`src/rtl/ecc_pkg.sv`:
```
// Shared constants and types for the P1 point read-out engine.
// Word geometry, default field prime and the read-out FSM encoding.
package ecc_pkg;

    localparam int WORD_W = 32;
    localparam int PT_W   = 256;
    localparam int NWORDS = PT_W / WORD_W;

    localparam logic [PT_W-1:0] P_MOD_DEFAULT =
        256'hffffffff00000001000000000000000000000000ffffffffffffffffffffffff;

    typedef logic [NWORDS-1:0][WORD_W-1:0] word_vec_t;

    typedef enum logic [2:0] {
        IDLE  = 3'd0,
        SUB_X = 3'd1,
        OUT_X = 3'd2,
        SUB_Y = 3'd3,
        OUT_Y = 3'd4,
        DONE  = 3'd5
    } rd_state_e;

endpackage

```
`src/rtl/ecc_word_addsub.sv`:
```
// One word of a multi-word add or subtract; cout is the carry (add) or borrow (sub) out.
module ecc_word_addsub
    import ecc_pkg::*;
(
    input  logic [WORD_W-1:0] a,
    input  logic [WORD_W-1:0] b,
    input  logic              sub,
    input  logic              cin,
    output logic [WORD_W-1:0] res,
    output logic              cout
);

    logic [WORD_W:0] ext;

    // Zero-extended subtract sets the top bit exactly when a < b + cin.
    always_comb begin
        ext = '0;
        if (sub) begin
            ext = {1'b0, a} - {1'b0, b} - {{WORD_W{1'b0}}, cin};
        end else begin
            ext = {1'b0, a} + {1'b0, b} + {{WORD_W{1'b0}}, cin};
        end
    end

    assign res  = ext[WORD_W-1:0];
    assign cout = ext[WORD_W];

endmodule

```
`src/rtl/ecc_p1_rdout.sv`:
```
// P1 read-out engine: snapshots (xp,xn,yp,yn), reduces x then y word-serially and streams 16 words.
// Build option ECC_RDOUT_PARITY_EN adds a registered even-parity output out_par.
module ecc_p1_rdout
    import ecc_pkg::*;
#(
    parameter logic [PT_W-1:0] P_MOD = P_MOD_DEFAULT
) (
    input  logic              clk,
    input  logic              rst_n,
    input  logic              rd_start,
    input  logic [PT_W-1:0]   ecp1_xp,
    input  logic [PT_W-1:0]   ecp1_xn,
    input  logic [PT_W-1:0]   ecp1_yp,
    input  logic [PT_W-1:0]   ecp1_yn,
    output logic              rd_busy,
    output logic              rd_done,
    output logic              out_valid,
    input  logic              out_ready,
    output logic [WORD_W-1:0] out_data,
    output logic [3:0]        out_idx,
    output logic              out_last
`ifdef ECC_RDOUT_PARITY_EN
    ,
    output logic              out_par
`endif
);

    // Output port: a beat transfers on a rising edge where out_valid & out_ready;
    // while out_valid is high and out_ready low, every out_* register holds its value.

    localparam word_vec_t P_WORDS = P_MOD;

    rd_state_e state, state_nxt;

    word_vec_t snap_xp, snap_xn, snap_yp, snap_yn;
    word_vec_t rbuf;
    logic [2:0] wcnt;
    logic       phase;
    logic       neg;
    logic       cy;

    logic sub_step, load, last_hs;

    logic [WORD_W-1:0] as_a, as_b, as_res;
    logic              as_sub, as_cin, as_cout;

    always_ff @(posedge clk or negedge rst_n) begin
        if (!rst_n) begin
            state <= IDLE;
        end else begin
            state <= state_nxt;
        end
    end

    always_comb begin
        state_nxt = state;
        sub_step  = 1'b0;
        load      = 1'b0;
        last_hs   = 1'b0;
        case (state)
            IDLE: begin
                if (rd_start) state_nxt = SUB_X;
            end
            SUB_X, SUB_Y: begin
                sub_step = 1'b1;
                if (wcnt == 3'd7) state_nxt = (state == SUB_X) ? OUT_X : OUT_Y;
            end
            OUT_X, OUT_Y: begin
                last_hs = out_valid & out_ready & (out_idx[2:0] == 3'd7);
                // Empty register on entry, or the current beat leaves and it was not word 7.
                load    = !out_valid | (out_ready & (out_idx[2:0] != 3'd7));
                if (last_hs) state_nxt = (state == OUT_X) ? SUB_Y : DONE;
            end
            DONE: begin
                state_nxt = IDLE;
            end
            default: begin
                state_nxt = IDLE;
            end
        endcase
    end

    assign rd_busy = (state != IDLE) && (state != DONE);
    assign rd_done = (state == DONE);

    // The single adder subtracts the snapshot in SUB and adds the prime correction in OUT.
    always_comb begin
        as_sub = sub_step;
        as_cin = (wcnt == 3'd0) ? 1'b0 : cy;
        as_a   = '0;
        as_b   = '0;
        if (sub_step) begin
            as_a = phase ? snap_yp[wcnt] : snap_xp[wcnt];
            as_b = phase ? snap_yn[wcnt] : snap_xn[wcnt];
        end else begin
            as_a = rbuf[wcnt];
            as_b = neg ? P_WORDS[wcnt] : '0;
        end
    end

    ecc_word_addsub u_addsub (
        .a    (as_a),
        .b    (as_b),
        .sub  (as_sub),
        .cin  (as_cin),
        .res  (as_res),
        .cout (as_cout)
    );

    always_ff @(posedge clk or negedge rst_n) begin
        if (!rst_n) begin
            snap_xp   <= '0;
            snap_xn   <= '0;
            snap_yp   <= '0;
            snap_yn   <= '0;
            rbuf      <= '0;
            wcnt      <= '0;
            phase     <= 1'b0;
            neg       <= 1'b0;
            cy        <= 1'b0;
            out_valid <= 1'b0;
            out_data  <= '0;
            out_idx   <= '0;
            out_last  <= 1'b0;
        end else begin
            if (state == IDLE && rd_start) begin
                snap_xp <= ecp1_xp;
                snap_xn <= ecp1_xn;
                snap_yp <= ecp1_yp;
                snap_yn <= ecp1_yn;
                wcnt    <= '0;
                phase   <= 1'b0;
                neg     <= 1'b0;
                cy      <= 1'b0;
            end
            if (sub_step) begin
                rbuf[wcnt] <= as_res;
                cy         <= as_cout;
                wcnt       <= wcnt + 3'd1;
                if (wcnt == 3'd7) neg <= as_cout;
            end
            if (load) begin
                out_valid <= 1'b1;
                out_data  <= as_res;
                out_idx   <= {phase, wcnt};
                out_last  <= phase & (wcnt == 3'd7);
                cy        <= as_cout;
                wcnt      <= wcnt + 3'd1;
            end else if (last_hs) begin
                out_valid <= 1'b0;
                out_last  <= 1'b0;
                if (state == OUT_X) phase <= 1'b1;
            end
        end
    end

`ifdef ECC_RDOUT_PARITY_EN
    always_ff @(posedge clk or negedge rst_n) begin
        if (!rst_n) begin
            out_par <= 1'b0;
        end else if (load) begin
            out_par <= ^as_res;
        end
    end
`endif

endmodule

```
`config.mk`:
```
export PLATFORM = asap7
export DESIGN_NAME = ecc_p1_rdout
export DESIGN_NICKNAME = d
export VERILOG_FILES = /design/src/rtl/ecc_pkg.sv /design/src/rtl/ecc_word_addsub.sv /design/src/rtl/ecc_p1_rdout.sv
export SDC_FILE = /design/constraint.sdc
export NUM_CORES = 2
export LEC_CHECK = 0
export BUFFER_PORTS_ARGS = -buffer_cell BUFx2_ASAP7_75t_R
export CAP_MARGIN = 15
export CORE_ASPECT_RATIO = 1.1
export CORE_MARGIN = 1
export CORE_UTILIZATION = 28
export CORNER = BC
export DETAILED_ROUTE_END_ITERATION = 16
export GPL_TIMING_DRIVEN = 0
export SETUP_SLACK_MARGIN = 2.0
export SYNTH_ARGS = -nofsm -noshare
export SYNTH_HDL_FRONTEND = slang
export SYNTH_SLANG_ARGS = --single-unit
```
`constraint.sdc`:
```
# times in ps, capacitances in fF
create_clock -name clk -period 1350 [get_ports clk]
set_clock_uncertainty 20 [all_clocks]
set_input_delay 337.5 -clock clk [delete_from_list [all_inputs] [get_ports clk]]
set_output_delay 337.5 -clock clk [all_outputs]
set_load 0.5 [all_outputs]
```
# Word level (Yosys, flattened, before mapping)
# Memories as Yosys holds them, arrays and structs flattened.
# Index checks and enable logic that the tools add are counted.
# totals
mem_bits_rw	0
mem_bits_ro	256
mem_count	1
output_inout_bits	40
reg_bits	1327
wordCells	132
latch_bits	0
# memory_table
name	words	word_bits	read_ports	rd_ports_with_merged_regs	write_ports	line	rtl
(no name shown)	8	32	1	0	0	ecc_p1_rdout.sv:97	as_b = neg ? P_WORDS[wcnt] : '0;
# op_classes
bitwise	5
n_mul	0
order_cmp	2
add_sub_neg	5
eq_ne	12
reduce_logical	12
shifts	0
div	0
n_mux	46
# ops
operator	n
binary-select mux 32 bit (select 3 bit)	5
two-way mux 32 bit	12
bitwise mux 256 bit	1
demux 32 bit (select 3 bit)	1
adder 32 x 32 -> 33 bit	1
adder 33 x 1 -> 33 bit	1
two-way mux 33 bit	1
subtractor 32 x 32 -> 33 bit	1
subtractor 33 x 1 -> 33 bit	1
two-way mux 3 bit	8
two-way mux 1 bit	17
== test 3 bit, second input constant	4
one-hot mux 3 bit (3 select lines)	1
== test 3 x 2 -> 1 bit, second input constant	2
logical NOT 3 bit	2
!= test 2 bit, second input constant	3
!= test 3 bit, second input constant	2
nonzero test 3 bit	2
AND 1 bit	4
< comparator 3 x 4 -> 1 bit, second input constant	1
OR reduction 2 bit	2
adder 3 x 1 -> 3 bit, second input constant	1
== test 3 x 1 -> 1 bit, second input constant	1
greater-or-equal comparator 3 x 1 -> 1 bit, second input constant	1
other kinds (5)	7

# Depth between registers and ports, before layout
# logic_depth
ltp_word	9
mapped_depth	28

# Modules after synthesis
# A second synthesis with hierarchy kept.
# hier_totals
hier_cells	7497
hier_area_um2	1066.921
# by_module_without_submodules
mod	cells_per_inst	area_per_inst_um2	n_inst
ecc_p1_rdout	6687	982.065	1
ecc_word_addsub	810	84.856	1

# Worst setup path after synthesis
# Ideal clock, no wire load.
# synth_path
kind	reg-to-reg
start	reg wcnt[1]
end	reg rbuf[248] in the netlist's numbering
path_stages_with_launch	27
setup_slack_ps	729.5
t_required_ps	1315.2
setup_ps	14.8
arrival_time_ps	585.7
path_cell_list	DFFASRHQNx1 BUFx6f BUFx4f BUFx4f BUFx3 BUFx2 BUFx2 BUFx2 BUFx2 AND2x2 AO21x1 OA22x2 OA211x2 OR3x1 NAND2x1 FAx1 FAx1 INVx1 MAJx2 AO21x1 AOI22x1 AOI211x1 OR5x1 AND3x1 OA31x2 XOR2x2 AO21x1
# synth_via
elab_chain_cells	8
# synth_rtl
element	line	rtl
from (decl)	ecc_p1_rdout.sv:37	logic [2:0] wcnt;
from (signal assigned)	ecc_p1_rdout.sv:139	wcnt <= wcnt + 3'd1;
from (signal assigned)	ecc_p1_rdout.sv:148	wcnt <= wcnt + 3'd1;
memory read (8 x 32 bit), or another cell as far along	-	
two-way mux 32 bit (on tied branches) (2 in a row)	ecc_p1_rdout.sv:97, ecc_p1_rdout.sv:93, ecc_p1_rdout.sv:94	
two-way mux 32 bit	ecc_p1_rdout.sv:92	if (sub_step) begin
adder 32 x 32 -> 33 bit or subtractor 32 x 32 -> 33 bit (tied branches)	ecc_word_addsub.sv:21, ecc_word_addsub.sv:19	
adder 33 x 1 -> 33 bit or subtractor 33 x 1 -> 33 bit (tied branches)	ecc_word_addsub.sv:21, ecc_word_addsub.sv:19	
two-way mux 33 bit	ecc_word_addsub.sv:18	if (sub) begin
bitwise mux 256 bit *	ecc_p1_rdout.sv:137	rbuf[wcnt] <= as_res;
to (signal, indexed assignment)	ecc_p1_rdout.sv:137	
to (decl)	ecc_p1_rdout.sv:36	word_vec_t rbuf;
# Mark *: on every way between the ends. The rest lies on a longest branch, timed or not. The select of a mux whose other input is x is not followed.
# A chain may end at the register's enable or synchronous reset.

# Final worst setup path
# layout_path
start	reg wcnt[1]
end	reg out_data[31]
# layout_via
elab_chain_cells	7
# layout_rtl
element	line	rtl
memory read (8 x 32 bit), or another cell as far along	-	
two-way mux 32 bit (on tied branches) (2 in a row)	ecc_p1_rdout.sv:97, ecc_p1_rdout.sv:93, ecc_p1_rdout.sv:94	
two-way mux 32 bit	ecc_p1_rdout.sv:92	
adder 32 x 32 -> 33 bit or subtractor 32 x 32 -> 33 bit (tied branches)	ecc_word_addsub.sv:21, ecc_word_addsub.sv:19	
adder 33 x 1 -> 33 bit or subtractor 33 x 1 -> 33 bit (tied branches)	ecc_word_addsub.sv:21, ecc_word_addsub.sv:19	
two-way mux 33 bit *	ecc_word_addsub.sv:18	
to (signal assigned)	ecc_p1_rdout.sv:144	out_data <= as_res;
to (decl)	ecc_p1_rdout.sv:19	output logic [WORD_W-1:0] out_data,
# Marks and branches as above.

==> key figures <==
Routing
  • WL/cell: approximately 6.0 um
  • Initial drt markers: 3173
  • First-pass DRT Iterations: 6
  • DR DRC count: 0
  • Final WL: 63.2 mm
  • Vias after detailed routing: 101k
  • Drt via density: 9.52
  • Post-route ant nets: 0

GRT
  • Largest net degree at the start of global routing: between 100 and 150
  • Grt total ovfl: 0
  • Vias in the first global route: 78.3k
  • First-pass GRT wire length: 77.1 mm
  • GRT Overall Usage: 17.5%

Floorplanning
  • Site Rows: 240
  • Die ar.: a little over 4000 sq um
  • Core footprint: 3830 sq um
  • Die H: 67.1 um
  • I/O pin total: between 1k and 1.5k
  • Starting density of the core: 28.2%
  • DIE WIDTH: 61.2 um

Timing
  • Max_slew headroom: -16.9%
  • Final Hold Fails: 0
  • Final worst path period need: 859 ps
  • Post-route clock period utilization: a little under two thirds
  • RSZ-0062 raised after global routing: no
  • Slew @ Worst Pin: 374 ps
  • Max Slew Vio Count: 158
  • Final setup fails: 0
  • Fmax: 1160 MHz

Layout
  • Commonest cells after routing, fill and taps aside: BUFx2, AO21x1, DFFASRHQNx1, TIEHIx1, NOR2x1
  • ANT cells: 0
  • Share of layout cells above drive strength 1: 31.3%
  • Fin area: 1280 sq um
  • Final nets: around 11k
  • Commonest non-fill, non-tap cell in the layout: BUFx2
  • Area grow syn2layout: 18.6%

Clock tree
  • Post-CTS Repair Setup Buffers: 0
  • Clk slew on worst S/H paths: 21 ps
  • PostCTS Resize Cnt: 0
  • Clk Tree Root Cell: BUFx16f
  • TritonCTS clock tree: done
  • H-tree depth: 3
  • Clock sinks: between 1k and 1.5k
  • Worst-Skew Late Latency: 95 ps
  • Hold buffer count at CTS: 0
  • CTS buffer count: 69
  • Max clock buf depth: 3

Worst setup path
  • Crit path arrival time: slightly above 900 ps
  • CP required: 1398 ps
  • CP max FO: 10
  • Setup CP Type: reg -> reg
  • CP Capture Type: register
  • Worst setup SP type: register
  • Flop2flop setup slack: 491 ps

Placement
  • GPL Wtd Cong: 0.773
  • HPWL after DPL: 49.3 mm
  • Placed cell area: 1240 sq um
  • IO buf count: 1067

Synth
  • Synth Instances: 7348
  • Synth cell types: between 50 and 60
  • Seq/Total Area, Yosys: a little under half
  • Most used DFF post-synth: DFFASRHQNx1
  • Synth warn: 1
  • Ys async rst share: 100%
  • Post-Syn Area: 1080 sq um
  • Syn Area/Cell: between 0.1 and 0.15 sq um
  • Seq cells post-synth: 1327

Status
  • Failing checks: max-slew violations
  • Run status: finished with violations

Run
  • Max Cap Viol: 0

Hold path
  • HP Class: reg -> reg
==> metrics by stage <==
stage / setup TNS [ps] / hold slack [ps] / worst slack, ps / utilization (%) / std cells
after floorplan: 0 / 16.8 / 730 / - / 8674
after global placement: -1032210 / 18.2 / -1042 / 32.2 / 10500
after detailed placement: 0 / 18.7 / 517 / 32.4 / 10500
after CTS: 0 / 19.0 / 507 / 33.4 / 10600
after global routing: 0 / 20.3 / 496 / 33.4 / 10600
final: 0 / 19.5 / 491 / 33.4 / 10600
==> routing by layer <==
metal  wire length [um]  share of wire, %  vias up  GRT usage [%]
M7                   54             0.085        -         0.0775
M4                11200                18     2795           10.7
M2                16200                26    55900           30.8
M1                    -                 -    29000              -
M5                 7760                12      157           12.6
M3                27800                44    13100           33.3
M6                  178              0.28       28          0.143
==> flip-flops by register name, indices dropped and copies added (netlist names), 3 cells and up <==
signal / cells
rbuf: 256
snap_xn: 256
snap_xp: 256
snap_yn: 256
snap_yp: 256
out_data: 32
out_idx: 4
state: 3
wcnt: 3
==> synthesized netlist by cell type, types with 19 or more instances <==
| library cell | instances | area, sq um |
|---|---|---|
| BUFx2 | 481 | 35.1 |
| OA211x2 | 150 | 17.5 |
| XNOR2x2 | 59 | 9.46 |
| NOR2x1 | 1147 | 100 |
| OAI21x1 | 110 | 12.8 |
| NOR3x1 | 21 | 3.37 |
| AND4x1 | 66 | 6.74 |
| AO21x1 | 1537 | 134 |
| DFFASRHQNx1 | 1327 | 503 |
| AO22x1 | 27 | 3.54 |
| AOI211x1 | 71 | 12.4 |
| NAND2x1 | 228 | 19.9 |
| BUFx3 | 87 | 7.61 |
| OA21x2 | 185 | 18.9 |
| OA31x2 | 24 | 5.25 |
| AO211x2 | 19 | 4.43 |
| AOI221x1 | 47 | 9.59 |
| AOI21x1 | 77 | 8.98 |
| AO221x1 | 112 | 16.3 |
| INVx1 | 308 | 13.5 |
| AO222x2 | 32 | 5.60 |
| MAJx2 | 32 | 4.20 |
| AND2x2 | 577 | 50.5 |
| OR3x1 | 119 | 10.4 |
| OA222x2 | 20 | 3.50 |
| AO31x2 | 47 | 11.0 |
| AND3x1 | 103 | 9.01 |
| OR2x2 | 73 | 6.39 |
| OA33x2 | 19 | 2.77 |
| AO32x1 | 60 | 7.00 |
| OR4x1 | 38 | 3.88 |
==> path summary, 6_finish.rpt <==
| check | start | end | depth (start not counted) |
|---|---|---|---|
| max reg2reg | wcnt[1] | out_data[31] | 27 |
| min | rbuf[96] | rbuf[96] | 1 |
| max in group asynchronous | rst_n | snap_xp[127] | 4 |
| min in group asynchronous | rst_n | snap_xn[234] | 1 |
| min reg2reg | rbuf[96] | rbuf[96] | 1 |
| max | wcnt[1] | out_data[31] | 27 |
==> layout make-up <==
type | instances | area, sq um
tie | 1327 | 58.0
multi-input combinational | 5111 | 515
clock inverter | 27 | 4.21
inverter | 312 | 13.8
tap | 722 | 21.1
fill | 18400 | 2550
sequential | 1327 | 503
timing repair buffer | 1081 | 83.1
clock buffer | 99 | 34.8
buffer | 597 | 47.1
==> critical path, stage by stage (launching register included) <==
cell	delay, ps
DFFASRHQNx1	44
BUFx6f	19
BUFx4f	28
BUFx4f	27
BUFx3	32
BUFx2	51
BUFx2	41
BUFx2	35
BUFx2	39
AND2x2	26
AO21x1	15
OA22x2	18
OA211x2	26
OR3x1	25
NAND2x1	22
FAx1	26
FAx1	46
OA33x2	31
AOI211x1	10
OA31x2	25
OA21x2	26
OAI21x1	20
AO221x1	32
AO21x1	18
XNOR2x2	22
OA211x2	22
BUFx6f	17
AO21x2	17
==> cells by family after synthesis <==
group / share of synthesized area (%)
other cells: 0.00405
xor+xnor: 1.10
compound gates: 26.2
simple gates: 20.0
flops: 46.6
fa+ha+maj: 0.465
buf+inv: 5.65
Power is left out: the tool's default activity adds up to more than one toggle a clock period on the data nets, which glitch-free logic cannot reach.
